==> src/rtl/sprite_pixel_pipe.sv <==
// Sprite pixel fetch pipeline: descriptor lookup and ROM address (stage A), a delay line
// matched to the image ROM latency, then key/background substitution, mask and swap (stage B).
module sprite_pixel_pipe #(
  parameter int              TYPE_W      = 6,
  parameter int              DIM_W       = 11,
  parameter int              ADDR_W      = 19,
  parameter int              PIX_W       = 12,
  parameter int              ROM_LATENCY = 1,
  parameter logic [PIX_W-1:0] KEY_COLOR  = 12'hF0F,
  parameter logic [PIX_W-1:0] BG_COLOR   = 12'h9CD,
  parameter bit              SWAP_RB     = 1'b1
) (
  input  logic              clk,
  input  logic              rst,
  input  logic              in_valid,
  input  logic [TYPE_W-1:0] in_type,
  input  logic [DIM_W-1:0]  in_h,
  input  logic [DIM_W-1:0]  in_w,
  input  logic [PIX_W-1:0]  in_mask,
  output logic [TYPE_W-1:0] obj_id,
  input  logic [ADDR_W-1:0] obj_base,
  input  logic [DIM_W-1:0]  obj_height,
  input  logic [DIM_W-1:0]  obj_width,
  output logic [ADDR_W-1:0] rom_addr,
  input  logic [PIX_W-1:0]  rom_data,
  output logic              out_valid,
  output logic [PIX_W-1:0]  out_pixel,
  output logic              out_transparent,
  output logic [31:0]       pix_count
);

  localparam int CH_W   = PIX_W / 3;
  localparam int PROD_W = 2 * DIM_W;
  localparam int SUM_W  = (ADDR_W > PROD_W) ? ADDR_W : PROD_W;

  logic [PROD_W-1:0] w_prod;
  logic [ADDR_W-1:0] w_addr;
  logic              w_oor;

  logic [ADDR_W-1:0] r_rom_addr;
  logic              r_a_valid;
  logic              r_a_oor;
  logic [PIX_W-1:0]  r_a_mask;

  logic [ROM_LATENCY-1:0]            r_dl_valid;
  logic [ROM_LATENCY-1:0]            r_dl_oor;
  logic [ROM_LATENCY-1:0][PIX_W-1:0] r_dl_mask;

  logic             w_tail_valid;
  logic             w_tail_oor;
  logic [PIX_W-1:0] w_tail_mask;
  logic             w_transp;
  logic [PIX_W-1:0] w_masked;
  logic [PIX_W-1:0] w_pix_out;

  logic             r_out_valid;
  logic [PIX_W-1:0] r_out_pixel;
  logic             r_out_transp;
  logic [31:0]      r_pix_count;

  // Stage A: descriptor returns combinationally for the id we present this cycle.
  assign obj_id = in_type;
  assign w_prod = PROD_W'(in_h) * PROD_W'(obj_width);
  assign w_addr = ADDR_W'(SUM_W'(obj_base) + SUM_W'(w_prod) + SUM_W'(in_w));
  assign w_oor  = (in_h >= obj_height) || (in_w >= obj_width);

  // NOTE: sequential state is always updated with <= so every register samples pre-edge values.
  always_ff @(posedge clk) begin
    if (rst) begin
      r_rom_addr <= '0;
      r_a_valid  <= 1'b0;
    end else begin
      r_a_valid <= in_valid;
      if (in_valid) r_rom_addr <= w_addr;
    end
  end

  // NOTE: payload registers carry no reset; only the valid bits qualify them.
  always_ff @(posedge clk) begin
    if (in_valid) begin
      r_a_oor  <= w_oor;
      r_a_mask <= in_mask;
    end
  end

  // Delay line: the tail lines up with rom_data for the same request.
  always_ff @(posedge clk) begin
    if (rst) begin
      r_dl_valid <= '0;
    end else begin
      r_dl_valid[0] <= r_a_valid;
      for (int i = 1; i < ROM_LATENCY; i++) r_dl_valid[i] <= r_dl_valid[i-1];
    end
  end

  always_ff @(posedge clk) begin
    r_dl_oor[0]  <= r_a_oor;
    r_dl_mask[0] <= r_a_mask;
    for (int i = 1; i < ROM_LATENCY; i++) begin
      r_dl_oor[i]  <= r_dl_oor[i-1];
      r_dl_mask[i] <= r_dl_mask[i-1];
    end
  end

  assign w_tail_valid = r_dl_valid[ROM_LATENCY-1];
  assign w_tail_oor   = r_dl_oor[ROM_LATENCY-1];
  assign w_tail_mask  = r_dl_mask[ROM_LATENCY-1];

  // Key compare on raw ROM data; mask is applied before the channel swap.
  // NOTE: every always_comb output gets a default first so no latch can be inferred.
  always_comb begin
    w_transp  = 1'b0;
    w_masked  = '0;
    w_pix_out = '0;
    w_transp  = w_tail_oor || (rom_data == KEY_COLOR);
    w_masked  = (w_transp ? BG_COLOR : rom_data) & w_tail_mask;
    if (SWAP_RB)
      w_pix_out = {w_masked[CH_W-1:0], w_masked[2*CH_W-1:CH_W], w_masked[PIX_W-1:2*CH_W]};
    else
      w_pix_out = w_masked;
  end

  always_ff @(posedge clk) begin
    if (rst) begin
      r_out_valid  <= 1'b0;
      r_out_pixel  <= '0;
      r_out_transp <= 1'b0;
      r_pix_count  <= '0;
    end else begin
      r_out_valid <= w_tail_valid;
      if (w_tail_valid) begin
        r_out_pixel  <= w_pix_out;
        r_out_transp <= w_transp;
        r_pix_count  <= r_pix_count + 32'd1;
      end
    end
  end

  assign rom_addr        = r_rom_addr;
  assign out_valid       = r_out_valid;
  assign out_pixel       = r_out_pixel;
  assign out_transparent = r_out_transp;
  assign pix_count       = r_pix_count;

endmodule

==> config.mk <==
export PLATFORM = ihp-sg13g2
export DESIGN_NAME = sprite_pixel_pipe
export DESIGN_NICKNAME = d
export VERILOG_FILES = /design/src/rtl/sprite_pixel_pipe.sv
export SDC_FILE = /design/constraint.sdc
export NUM_CORES = 1
export LEC_CHECK = 0
export BUFFER_PORTS_ARGS = -buffer_cell sg13g2_buf_2
export CELL_PAD_IN_SITES_DETAIL_PLACEMENT = 0
export CELL_PAD_IN_SITES_GLOBAL_PLACEMENT = 2
export CORE_ASPECT_RATIO = 0.6
export CORE_MARGIN = 35
export CORE_UTILIZATION = 40
export DETAILED_ROUTE_END_ITERATION = 10
export PLACE_DENSITY_LB_ADDON = 0.1
export SLEW_MARGIN = 20
export SYNTH_ARGS = -nofsm -noshare
export SYNTH_HDL_FRONTEND = slang
export SYNTH_SLANG_ARGS = --single-unit
==> constraint.sdc <==
create_clock -name clk -period 5.8 [get_ports clk]
set_input_delay 0.87 -clock clk [delete_from_list [all_inputs] [get_ports clk]]
set_output_delay 0.87 -clock clk [all_outputs]
set_load 0.01 [all_outputs]
==> results of run 1 <==
per-stage QoR:
stage,hold slack (ns),cells,total power (W),instance area (sq um)
finish,0.197,1750,0.00331,21300
global placement,0.195,1730,0.00270,20500
global route,0.174,1750,0.00359,21300
floorplan,0.193,1652,0.00241,20300
detailed placement,0.196,1730,0.00271,20500
CTS,0.168,1750,0.00335,21300
logic make-up (layout without fill, tap and decap cells):
| logic type | Yosys count | count (layout) |
|---|---|---|
| multiplexers | 18 | 18 |
| XOR/XNOR | 279 | 279 |
| buffers and inverters | 217 | 315 |
| other | 1 | 93 |
| flip-flops | 93 | 93 |
| AND/OR/NAND/NOR | 651 | 651 |
| AO/OA/AOI/OAI | 301 | 301 |
how the worst max path moves through the flow:
stage | cells past startpoint | start | end | slack, ns
global placement | 19 | in_h[1] | rom_addr[17]$_SDFFE_PP0P_ | 1.33
global route | 22 | in_h[1] | rom_addr[17]$_SDFFE_PP0P_ | 1.0
detailed placement | 22 | in_h[1] | rom_addr[17]$_SDFFE_PP0P_ | 1.21
floorplan | 20 | in_h[1] | rom_addr[17]$_SDFFE_PP0P_ | 2.15
finish | 22 | in_h[1] | rom_addr[17]$_SDFFE_PP0P_ | 1.47
CTS | 22 | in_h[1] | rom_addr[17]$_SDFFE_PP0P_ | 1.43
worst max-delay path, delay by kind of cell:
family,cells,cell delay [ns]
xor+xnor,3,0.59
buf+inv,5,0.87
simple gates,9,1.21
compound gates,5,0.88
registers in the layout (all words and copies together) (netlist names), 12 cells and up:
register	cells
out_pixel	12
r_dl_mask	12
r_a_mask	12
pix_count	32
rom_addr	19
power groups by stage:
stage          Sequential [W]  Clock, W  Combinational (W)
6_report             0.000969  0.000620            0.00172
5_1_grt              0.000974  0.000660            0.00196
4_1_cts              0.000970  0.000634            0.00175
3_5_place_dp         0.000976         0            0.00174
3_3_place_gp         0.000975         0            0.00172
2_1_floorplan        0.000979         0            0.00144
final cells by class:
| class | count | area [sq um] |
|---|---|---|
| clock inverters | 3 | 16.3 |
| repair buffers | 240 | 2020 |
| flip-flops and latches | 93 | 4560 |
| fillers | 3050 | 26200 |
| inverters | 55 | 299 |
| multi-input cells | 1249 | 12900 |
| tie cells | 93 | 675 |
| clock buffers | 17 | 771 |
placed cells by master (no fill, tap or decap), types with 2 or more instances in the layout:
cell type	count
a21oi_1	102
buf_1	86
a21oi_2	2
nand3b_1	6
nor2b_1	29
o21ai_1	111
dfrbpq_1	93
a21o_1	31
or2_1	30
and2_1	37
nand4_1	30
buf_16	17
tiehi	93
a22oi_1	30
nor4_1	20
nand2_2	5
and3_2	6
nand2_1	215
or3_1	5
nor2_1	136
xor2_1	78
nor2_2	3
nand2b_1	37
xnor2_1	201
buf_2	154
a221oi_1	24
mux2_1	18
nand3_1	53
and4_1	5
inv_1	58
and3_1	5
or4_1	4
nor3_1	24
routing by layer:
metal	routed length, um	part of all wire	global-route usage
Metal2	22900	0.51	0.150
Metal3	21200	0.48	0.119
Metal4	439	0.0099	0
Metal5	0	0	0
==> results summary, run 1 <==
The clock arrives with 0.0157 ns of skew. The largest net degree at the start of global routing is 17. The flow ran to the end, but the final reports show violations. The register share of total power came out at 0.293. The number of gates resized after cts came out at 0.

The worst setup path is launched from a primary input. The setup slack after placement is 1.21 ns. The number of violations reported at the end of detailed-routing iteration 0 is 349. The tree is rooted in a buf_16.

In the post-synthesis netlist, the biggest area contributors are dfrbpq_1 23%, xnor2_1 15%, nand2_1 8.0%, xor2_1 5.8%, o21ai_1 5.1%. Summed over all nets, the half-perimeter wirelength after detailed placement is 38.5 mm. The final weighted congestion in routability-driven placement came out at 0.497.

The compound-gate portion of the synthesized area was 0.155. The smallest setup slack after layout came out at 1.47 ns. The net switching share of the total power came out at 0.364. The number of clock buffers inserted by TritonCTS came out at 17. The number of buffers on the longest clock path is 2.

The max-slew violation total from the final report came out at 0. For this run, the number of Yosys warnings is 1. The via count of the first global-routing pass is 10,400.

The final total negative setup slack is 0 ns. The worst register-to-register path has a depth of 17. The post-synthesis sequential area ratio came out at 0.232. The post-synthesis area per instance is 12.6 sq um.

Setup repair after global routing left no endpoint under its margin. From left edge to right edge, the die measures between 300 and 400 um. Of the total synthesized cell area, the portion taken by AND, OR, NAND and NOR gates is 0.281.

The ratio of cells with drive above 1 in the final layout is 0.108. Measured against the total synthesized area, the mux share comes to 0.0167. 0 antenna diodes ended up in the layout. The data arrival at the endpoint of the critical path is 4.42 ns. The die covers 85,900 sq um. The clock net in this run drives a total of 93 sinks. Data on the critical path is required at its endpoint by a little under 6 ns. The cell internal power dissipation came out at 0.00210 W. The routed design has 44.6 mm of wire. The number of tap cells added at floorplan came out at 0. The share of the clock period used by the worst path is 0.746. The largest family of logic cells by synthesized area is simple AND/OR/NAND/NOR gates. The first TritonRoute pass finished after 4 iterations. The total overflow reported by the global router came out at 0.

The checks that failed: max-fanout violations. The number of synthesized register bits is 93. The cell type with the largest total area after synthesis is dfrbpq_1.

The worst hold path depth came out at 0. Counting I/O delays and the setup requirement, the final critical path takes ~4.3 ns. The net switching power figure is 0.00120 W. The maximum operating frequency is around 0.23 GHz.

The path class of the tightest hold or removal check is reg2reg. Clock-pin slew was measured on the worst setup and hold paths at 0.03 ns. The detailed-route vias per instance is 5.71. The largest incremental delay on the critical path came out at 0.36 ns. The count of pins on the block boundary is 167. The biggest fanout along the worst timing path came out at 8. The share of total power dissipated in combinational logic is 0.520. The total routing resource utilization after global routing came out at 0.0668. After the last flow step, the layout net total stands at 1,845. The effective utilization at floorplan is 0.413. The final antenna-violating net count is 0. The fraction of the core area covered by cells at the end of the flow is 0.448. The H-tree level count is 4. The worst reg-to-reg setup slack is 2.60 ns.

TritonCTS built the clock tree. The leakage power summed over all cells came out at 1720 nW. The worst-case IR drop observed on VDD is 10,900 uV.

The wire length of the first global-routing pass came out at 68.1 mm. For this run, the leading register cell type out of synthesis is dfrbpq_1. In this run the cell area of the synthesized design comes to 19,600 sq um. After synthesis, the most frequently instantiated cells are 215 x nand2_1, 201 x xnor2_1, 136 x nor2_1. The tool flagged a number of max-cap violations equal to 0.

The relative contribution of the clock network to total power is 0.187. The most common cell in the synthesized netlist is nand2_1. Walking the worst path, the cells encountered are buf_2 > buf_1 > buf_1 > buf_1 > buf_1 > nand2_2 > o21ai_1 > nand2_1 > xnor2_1 > xnor2_1 > nor3_1 > nor4_1 > nor4_1 > xnor2_1 > a21oi_1 > a221oi_1 > o21ai_1 > nor4_1 > nor3_2 > a21o_2 > and3_1 > or4_1. The floorplan has 44 rows. The area inside the core boundary came out at 47,500 sq um. The worst hold path begins at r_a_mask[7]$_DFFE_PP_.

The number of max-fanout violations in the final report came out at 1. In this run the critical register-to-register path is captured at pix_count[31]$_SDFFE_PP0P_. The number of distinct standard cells referenced by the synthesized netlist is 37. The height of the chip is 242 um. The worst register-to-register path begins at pix_count[1]$_SDFFE_PP0P_. The initial antenna violation count came to 0. The fraction of synthesized cell area in xor and xnor cells is 0.207. The synthesis-to-layout area growth came out at 8.47%. Among the stages of the critical path, the cell type that occurs most often is buf_1. The slowest stage of the critical path belongs to the cell a221oi_1. For the worst-skew pair, the clock arrives at the later sink with an insertion delay of between 0.2 and 0.25 ns. The power density over the cells is 155 nW/um^2. The headroom to the max-slew limit is 0.796.

The quantity of hold-fixing buffers added after cts is 0. In the routed design, unresolved DRC markers number 0. The number of buffers inserted by post-CTS setup repair is 0.

Buffers placed on the I/O ports in this run total 154. The critical path class is in2reg. The final setup violation count is 0. The total number of vias came out at 9,986.

The number of cells produced by synthesis came out at between 1,500 and 2,000. The fraction of synthesized cell area taken by the top area cell type is 0.232. The total count of hold-check failures in the final report was 0.

The average wire per standard cell came out at approximately 25 um. The worst setup path is captured at a flip-flop. The transition time at the pin with the least slew margin came out at roughly 0.51 ns.

The hold-critical path endpoint is r_dl_mask[7]$_DFF_P_.
No activity file was read; power rests on OpenSTA's default activity.
==> inputs of run 2 (changes only) <==
--- a/config.mk
+++ b/config.mk
@@ -10,7 +10,7 @@
 export CELL_PAD_IN_SITES_GLOBAL_PLACEMENT = 2
 export CORE_ASPECT_RATIO = 0.6
 export CORE_MARGIN = 35
-export CORE_UTILIZATION = 40
+export CORE_UTILIZATION = 37
 export DETAILED_ROUTE_END_ITERATION = 10
 export PLACE_DENSITY_LB_ADDON = 0.1
 export SLEW_MARGIN = 20
==> constraint.sdc (replaced) <==
create_clock -name clk -period 4.3 [get_ports clk]
set_input_delay 0.645 -clock clk [delete_from_list [all_inputs] [get_ports clk]]
set_output_delay 0.645 -clock clk [all_outputs]
set_load 0.01 [all_outputs]
==> run 2 against run 1 <==
  * The run still ends with max-fanout violations unresolved
  * Sequential share of layout area is 0.13 points lower
  * Combinational power is 37% higher
  * Via count is 0.63% higher
  * Die area is 6.1% higher
  * Final cell count is 0.86% higher
  * Total power is 36% higher
  * First-iteration DRC count is 17% higher
  * Worst setup slack worse by 1.1 ns
  * Clock power is 34% higher
  * Clock skew is 0.0055 ns lower
  * Wire length is 3.1% higher
  * Highest routed layer unchanged
==> results summary, run 2 (synthesized netlist as in run 1, its figures left out) <==
The setup check on the worst reg-to-reg path leaves a slack of ~1.1 ns. At the end of the flow the core is filled with cells to 0.414. The placed cell area came out at ~21,000 sq um. After detailed routing, the Metal3 layer carries 21.8 mm of wire.

The maximum operating frequency is about 0.26 GHz. The die span in x came out at 367 um. The clock net sink count came out at 93. The family with the most delay on the worst path is simple AND/OR/NAND/NOR gates.

The checks that failed: max-fanout violations. Compared with the post-synthesis result, the final layout area differs by 9.10%. The number of max-fanout violations in the final report is 1. The post-route DRC violation count is 0.

The headroom to the max-slew limit is 0.827. The run finished, with violations left. Dividing the detail-routed wire length by the instance count gives around 26 um. The number of tap cells added at floorplan came out at 0. The first global-routing pass estimated 70.0 mm of wire.

The leakage power summed over all cells came out at 1960 nW. Setup repair after global routing left no endpoint under its margin. The most critical setup path has its startpoint at obj_width[0]. The transition time at the pin with the least slew margin came out at 0.433 ns. The clock insertion delay at the later pin of the skew report is 0.22 ns. The top routing layer in use is Metal4.

The share of the clock period used by the worst path is 0.903. The final total negative setup slack is 0 ns. The worst setup path is launched from a primary input. STA puts the critical path data required time at 4.39 ns.

From bottom edge to top edge, the die measures 248 um. Leaving out fill and tap cells, the most frequent cells in the layout are 215 x nand2_1, 201 x xnor2_1, 163 x buf_2. The critical path goes through buf_2 > buf_2 > buf_2 > buf_1 > buf_1 > and3_2 > nor3_1 > a221oi_1 > nor2b_1 > nor4_1 > nor4_1 > xnor2_1 > xnor2_1 > xnor2_1 > nor2_1 > a221oi_1 > a221oi_1 > nor4_1 > nor3_2 > a21o_2 > and3_1 > or4_1. Clock-pin slew was measured on the worst setup and hold paths at 0.02 ns. The number of buffers on the longest clock path came out at 2. For this block, wires on Metal2 add up to 23.8 mm. The count of antenna diodes in the layout came out at 0. The reported max-cap violation count is 0. The worst register-to-register path has a depth of 17. For this run, the slowest stage of the critical path takes 0.25 ns.

The startpoint of the most critical register-to-register path is pix_count[0]$_SDFFE_PP0P_. The final setup violation count came out at 0. In this run the power density over the cells is 210 nW/um^2. In this run the worst path has a maximum fanout of 8. In this run the number of cells on the critical path is 22. The total overflow reported by the global router is 0. The total routing resource utilization after global routing came out at 0.0646. In this run the critical register-to-register path is captured at pix_count[31]$_SDFFE_PP0P_. The number of buffers inserted by post-CTS setup repair came out at 0. The final weighted congestion in routability-driven placement is 0.498.

The number of buffers inserted by port buffering is 154. The max-slew violation total from the final report is 0. The quantity of hold-fixing buffers added after cts came out at 0. The initial antenna violation count is 0. The via count of the first global-routing pass came out at 10,400.

The total count of hold-check failures in the final report came out at 0. The final layout contains 1,860 nets. The count of pins on the block boundary came out at roughly 170. Subtracting the final worst setup slack from the clock period gives approximately 3.9 ns. The number of flip-flops in the largest register came out at 32. CTS placed an instance of buf_16 at the clock tree root. The detailed-route vias per instance came out at 5.69. The first detailed-routing pass ran for 5 iterations. The H-tree level count came out at 4. The final wirelength is 45.9 mm.

The sum of internal, switching and leakage power came out at 0.00450 W. The region available for standard cell placement spans 51,700 sq um. The effective utilization at floorplan came out at 0.380. The endpoint of the worst setup timing path is rom_addr[17]$_SDFFE_PP0P_. The final antenna-violating net count is 0. TritonCTS built the clock tree. The number of buffers and inverters on the critical path is 5. The die covers 91,200 sq um. Entering global routing, the biggest net connects 17 pins. The final instance area is between 20,000 and 25,000 sq um. The clock arrives with 0.0102 ns of skew. The number of violations reported at the end of detailed-routing iteration 0 is 408. The Metal4 layer wire length in the routed design is ~300 um.

The number of gates resized after cts came out at 0. In this run the worst hold path is classified as reg2reg. In the final layout, the share of cells above drive strength 1 is 0.112. The detailed placement HPWL is 39.7 mm. The worst setup path is captured at a flip-flop.

The data arrival at the endpoint of the critical path is 3.98 ns. TritonCTS created 17 clock buffers. The total number of placement rows is 46. The worst-case IR drop observed on VDD is 4280 uV. The library cell used most frequently in the layout, excluding fill and tap cells, is nand2_1. The critical path class is in2reg.

On the critical path, the stage with the largest delay is an instance of xnor2_1. The total number of vias is 10,000.
-- run 2: layout make-up --
cell class	instances	area (sq um)
Tie cell	93	675
Inverter	55	299
Clock buffer	17	771
Fill cell	3414	30300
Timing Repair Buffer	255	2150
Multi-Input combinational cell	1249	12900
Clock inverter	3	16.3
Sequential cell	93	4560
-- run 2: report_power, final --
| group | internal (W) | switching, W |
|---|---|---|
| registers | 0.00128 | 0.0000250 |
| logic | 0.000993 | 0.00137 |
| clock network | 0.000572 | 0.000260 |
-- run 2: how the worst min path moves through the flow --
stage / start / end / depth (start not counted)
CTS: r_a_mask[7]$_DFFE_PP_ / r_dl_mask[7]$_DFF_P_ / 0
detailed placement: r_a_oor$_DFFE_PP_ / r_dl_oor$_DFF_P_ / 0
floorplan: r_a_mask[0]$_DFFE_PP_ / r_dl_mask[0]$_DFF_P_ / 0
global placement: r_a_oor$_DFFE_PP_ / r_dl_oor$_DFF_P_ / 0
global route: r_a_mask[7]$_DFFE_PP_ / r_dl_mask[7]$_DFF_P_ / 0
finish: r_a_mask[7]$_DFFE_PP_ / r_dl_mask[7]$_DFF_P_ / 0
-- run 2: layer usage --
layer | global-route usage | up-vias
Metal2 | 0.146 | 4482
Metal3 | 0.115 | 66
Metal5 | 0 | -
Metal4 | 0.000184 | 0
Metal1 | - | 5501
-- run 2: through the flow --
stage / cells / hold slack, ns / setup WS, ns
after floorplan: 1652 / 0.193 / 0.874
after global placement: 1745 / 0.196 / 0.301
after detailed placement: 1745 / 0.198 / 0.195
after CTS: 1765 / 0.177 / 0.432
after global routing: 1765 / 0.196 / 0.0410
final: 1765 / 0.203 / 0.418
==> inputs of run 3 (changes only) <==
--- a/config.mk
+++ b/config.mk
@@ -11,6 +11,7 @@
 export CORE_ASPECT_RATIO = 0.6
 export CORE_MARGIN = 35
 export CORE_UTILIZATION = 37
+export CTS_BUF_LIST = sg13g2_buf_8
 export DETAILED_ROUTE_END_ITERATION = 10
 export PLACE_DENSITY_LB_ADDON = 0.1
 export SLEW_MARGIN = 20
==> run 3 against run 2 <==
  * The run still ends with max-fanout violations unresolved
  * Clock skew is 0.0043 ns lower
  * Cell area fell by 1.7%
  * Count of clock-buffer cells in the layout unchanged
  * Critical path depth unchanged
  * Wire length shrank 0.15%
  * First-iteration DRC count up 7.8%
  * Non-clock buffer count unchanged
  * Flip-flop and latch count is the same
  * Maximum frequency is 1.1% higher
  * Sequential power hardly changed
  * Register-to-register slack barely moved
  * Sequential share of layout area rose by 0.37 points
  * Largest power group unchanged
==> results summary, run 3 (synthesized netlist as in run 1, its figures left out) <==
The run finished, with violations left. The final reports fail on max-fanout violations. The worst endpoint required time is 4.41 ns. TritonCTS built the clock tree. The count of cells along the worst register-to-register path is 17.

In this run the worst setup path begins at obj_width[0]. Across every metal layer, demand over resource in global routing totals 0.0645. The clock tree skew after final layout came out at 0.00593 ns.

The terminus of the critical flop-to-flop path is pix_count[31]$_SDFFE_PP0P_. The leakage power summed over all cells is 1970 nW. The library cell used as clock root buffer is buf_8.

The number of flip-flops in the largest register came out at 32. The number of gates resized after cts came out at 0. The synthesis-to-layout area growth came out at 7.22%. In the final layout, the share of cells above drive strength 1 is 0.112. STA classifies the critical path startpoint as a primary input. The count of pins on the block boundary is approximately 170. The number of violations reported at the end of detailed-routing iteration 0 came out at 440. Before CTS, the worst setup slack after placement is 0.195 ns. Headroom to the max-slew limit came out at 0.827. The final setup violation count came out at 0. Counting along the longest clock path gives a buffer depth of 2. The worst reg-to-reg setup slack came out at approximately 1.1 ns. The post-route DRC violation count is 0. For this run, the share of the core covered by cells in the final layout is 0.407. The endpoint of the worst setup timing path is rom_addr[17]$_SDFFE_PP0P_.

The startpoint of the most critical register-to-register path is pix_count[0]$_SDFFE_PP0P_. Leaving out fill and tap cells, the most frequent cell in the layout is nand2_1. 0 antenna diodes ended up in the layout. The die span in x is 367 um.

The critical path is of the in2reg type. The data arrival at the endpoint of the critical path came out at 3.95 ns. After layout, the minimum clock period comes to between 3 and 4 ns. The placed cell area came out at 20,600 sq um. Setup repair after global routing left no endpoint under its margin. Port buffering added 154 buffers. The clock net sink count came out at 93.

Buffers inserted during clock tree synthesis total 17. The total count of hold-check failures in the final report is 0. During tapcell insertion the tool placed 0 well taps. The via count of the first global-routing pass is 10,400. The max-slew violation total from the final report is 0. For this design, the CTS-stage hold fixing added 0 buffers. The net count reported at finish is about 1,900.

The full die area is 91,200 sq um. The reported max-cap violation count came out at 0. The finished cells cover approximately 21,000 sq um.

The clock-pin slew on the worst setup and hold paths came out at 0.03 ns. The detailed placement HPWL came out at just under 40 mm. The number of filler instances in the final layout came out at 3,442. The area inside the core boundary is about 52,000 sq um. For this configuration, the core starts out at a cell density of 0.380. The library cells used most frequently in the layout, excluding fill and tap cells, are 215 x nand2_1, 201 x xnor2_1, 163 x buf_2. The endpoint type of the worst setup path is a flip-flop. The number of buffers inserted by post-CTS setup repair is 0.

The final wirelength came out at 45.8 mm. The wire length of the first global-routing pass is 69.9 mm. The height of the chip is 248 um.

Row generation in the floorplan step produced 46 rows. Timing would allow up to 0.260 GHz. The transition time at the pin with the least slew margin is 0.434 ns.

Summed over all failing endpoints, the final setup total negative slack is 0 ns. The clock insertion delay at the later pin of the skew report is 0.23 ns. At the end of routability-driven placement, the weighted congestion stood at about 0.5. The total overflow reported by the global router came out at 0. The worst min-delay path category is reg2reg. Of all nets on the critical path, the largest fanout is 8. The largest net degree at the start of global routing came out at 17. The number of max-fanout violations in the final report is 1. The smallest setup slack after layout came out at 0.458 ns. The detailed-route vias per instance is 5.72. The routed layout has 10,100 vias.

The H-tree level count is 4. After detailed routing, the average wire length per cell comes to ~26 um. The initial antenna violation count came out at 0.

The share of the clock period used by the worst path came out at 0.893. The final antenna-violating net count came out at 0. The worst-case vdd ir drop came out at about 4300 uV. The first-pass iteration count of the detailed router came out at 5. The power density over the cells is 198 nW/um^2.
[run 3: report_power, final]
part | switching, W | internal (W)
logic | 0.00136 | 0.000993
clock network | 0.000212 | 0.000290
registers | 0.0000248 | 0.00128
total | 0.00160 | 0.00257
[run 3: critical path: stages]
cell and delay (ns):
buf_2 0.09, buf_2 0.14, buf_2 0.14, buf_1 0.17, buf_1 0.14, and3_2 0.16, nor3_1 0.04, a221oi_1 0.13
nor2b_1 0.22, nor4_1 0.09, nor4_1 0.19, xnor2_1 0.13, xnor2_1 0.24, xnor2_1 0.21, nor2_1 0.07, a221oi_1 0.16
a221oi_1 0.19, nor4_1 0.21, nor3_2 0.12, a21o_2 0.17, and3_1 0.09, or4_1 0.19
[run 3: worst min path at each step]
stage                                     start              endpoint  slack (ns)  cells after the start
final                     r_a_mask[7]$_DFFE_PP_  r_dl_mask[7]$_DFF_P_        0.20                      0
after floorplan           r_a_mask[0]$_DFFE_PP_  r_dl_mask[0]$_DFF_P_        0.19                      0
after CTS                 r_a_mask[7]$_DFFE_PP_  r_dl_mask[7]$_DFF_P_        0.19                      0
after global routing      r_a_mask[7]$_DFFE_PP_  r_dl_mask[7]$_DFF_P_        0.21                      0
after global placement        r_a_oor$_DFFE_PP_      r_dl_oor$_DFF_P_        0.20                      0
after detailed placement      r_a_oor$_DFFE_PP_      r_dl_oor$_DFF_P_        0.20                      0
[run 3: metrics by stage]
| step | cells | hold WS (ns) | power [W] |
|---|---|---|---|
| 6_report | 1765 | 0.203 | 0.00417 |
| 5_1_grt | 1765 | 0.205 | 0.00455 |
| 4_1_cts | 1765 | 0.188 | 0.00423 |
| 3_5_place_dp | 1745 | 0.198 | 0.00371 |
| 3_3_place_gp | 1745 | 0.196 | 0.00369 |
| 2_1_floorplan | 1652 | 0.193 | 0.00326 |
[run 3: routing by layer]
layer	share of wire	vias up	wire length, um	GRT usage
Metal1	-	5499	-	-
Metal2	0.51	4519	23500	0.145
Metal3	0.48	85	21900	0.115
Metal4	0.0096	0	442	0.000184
Metal5	0	-	0	0
[run 3: area by class of cell]
type	instances	area, sq um	share of cell area
tie	93	675	0.0321
sequential	93	4560	0.217
clock buffer	17	401	0.0191
timing repair buffer	255	2150	0.102
clock inverter	3	16.3	0.000777
inverter	55	299	0.0142
multi-input combinational	1249	12900	0.615
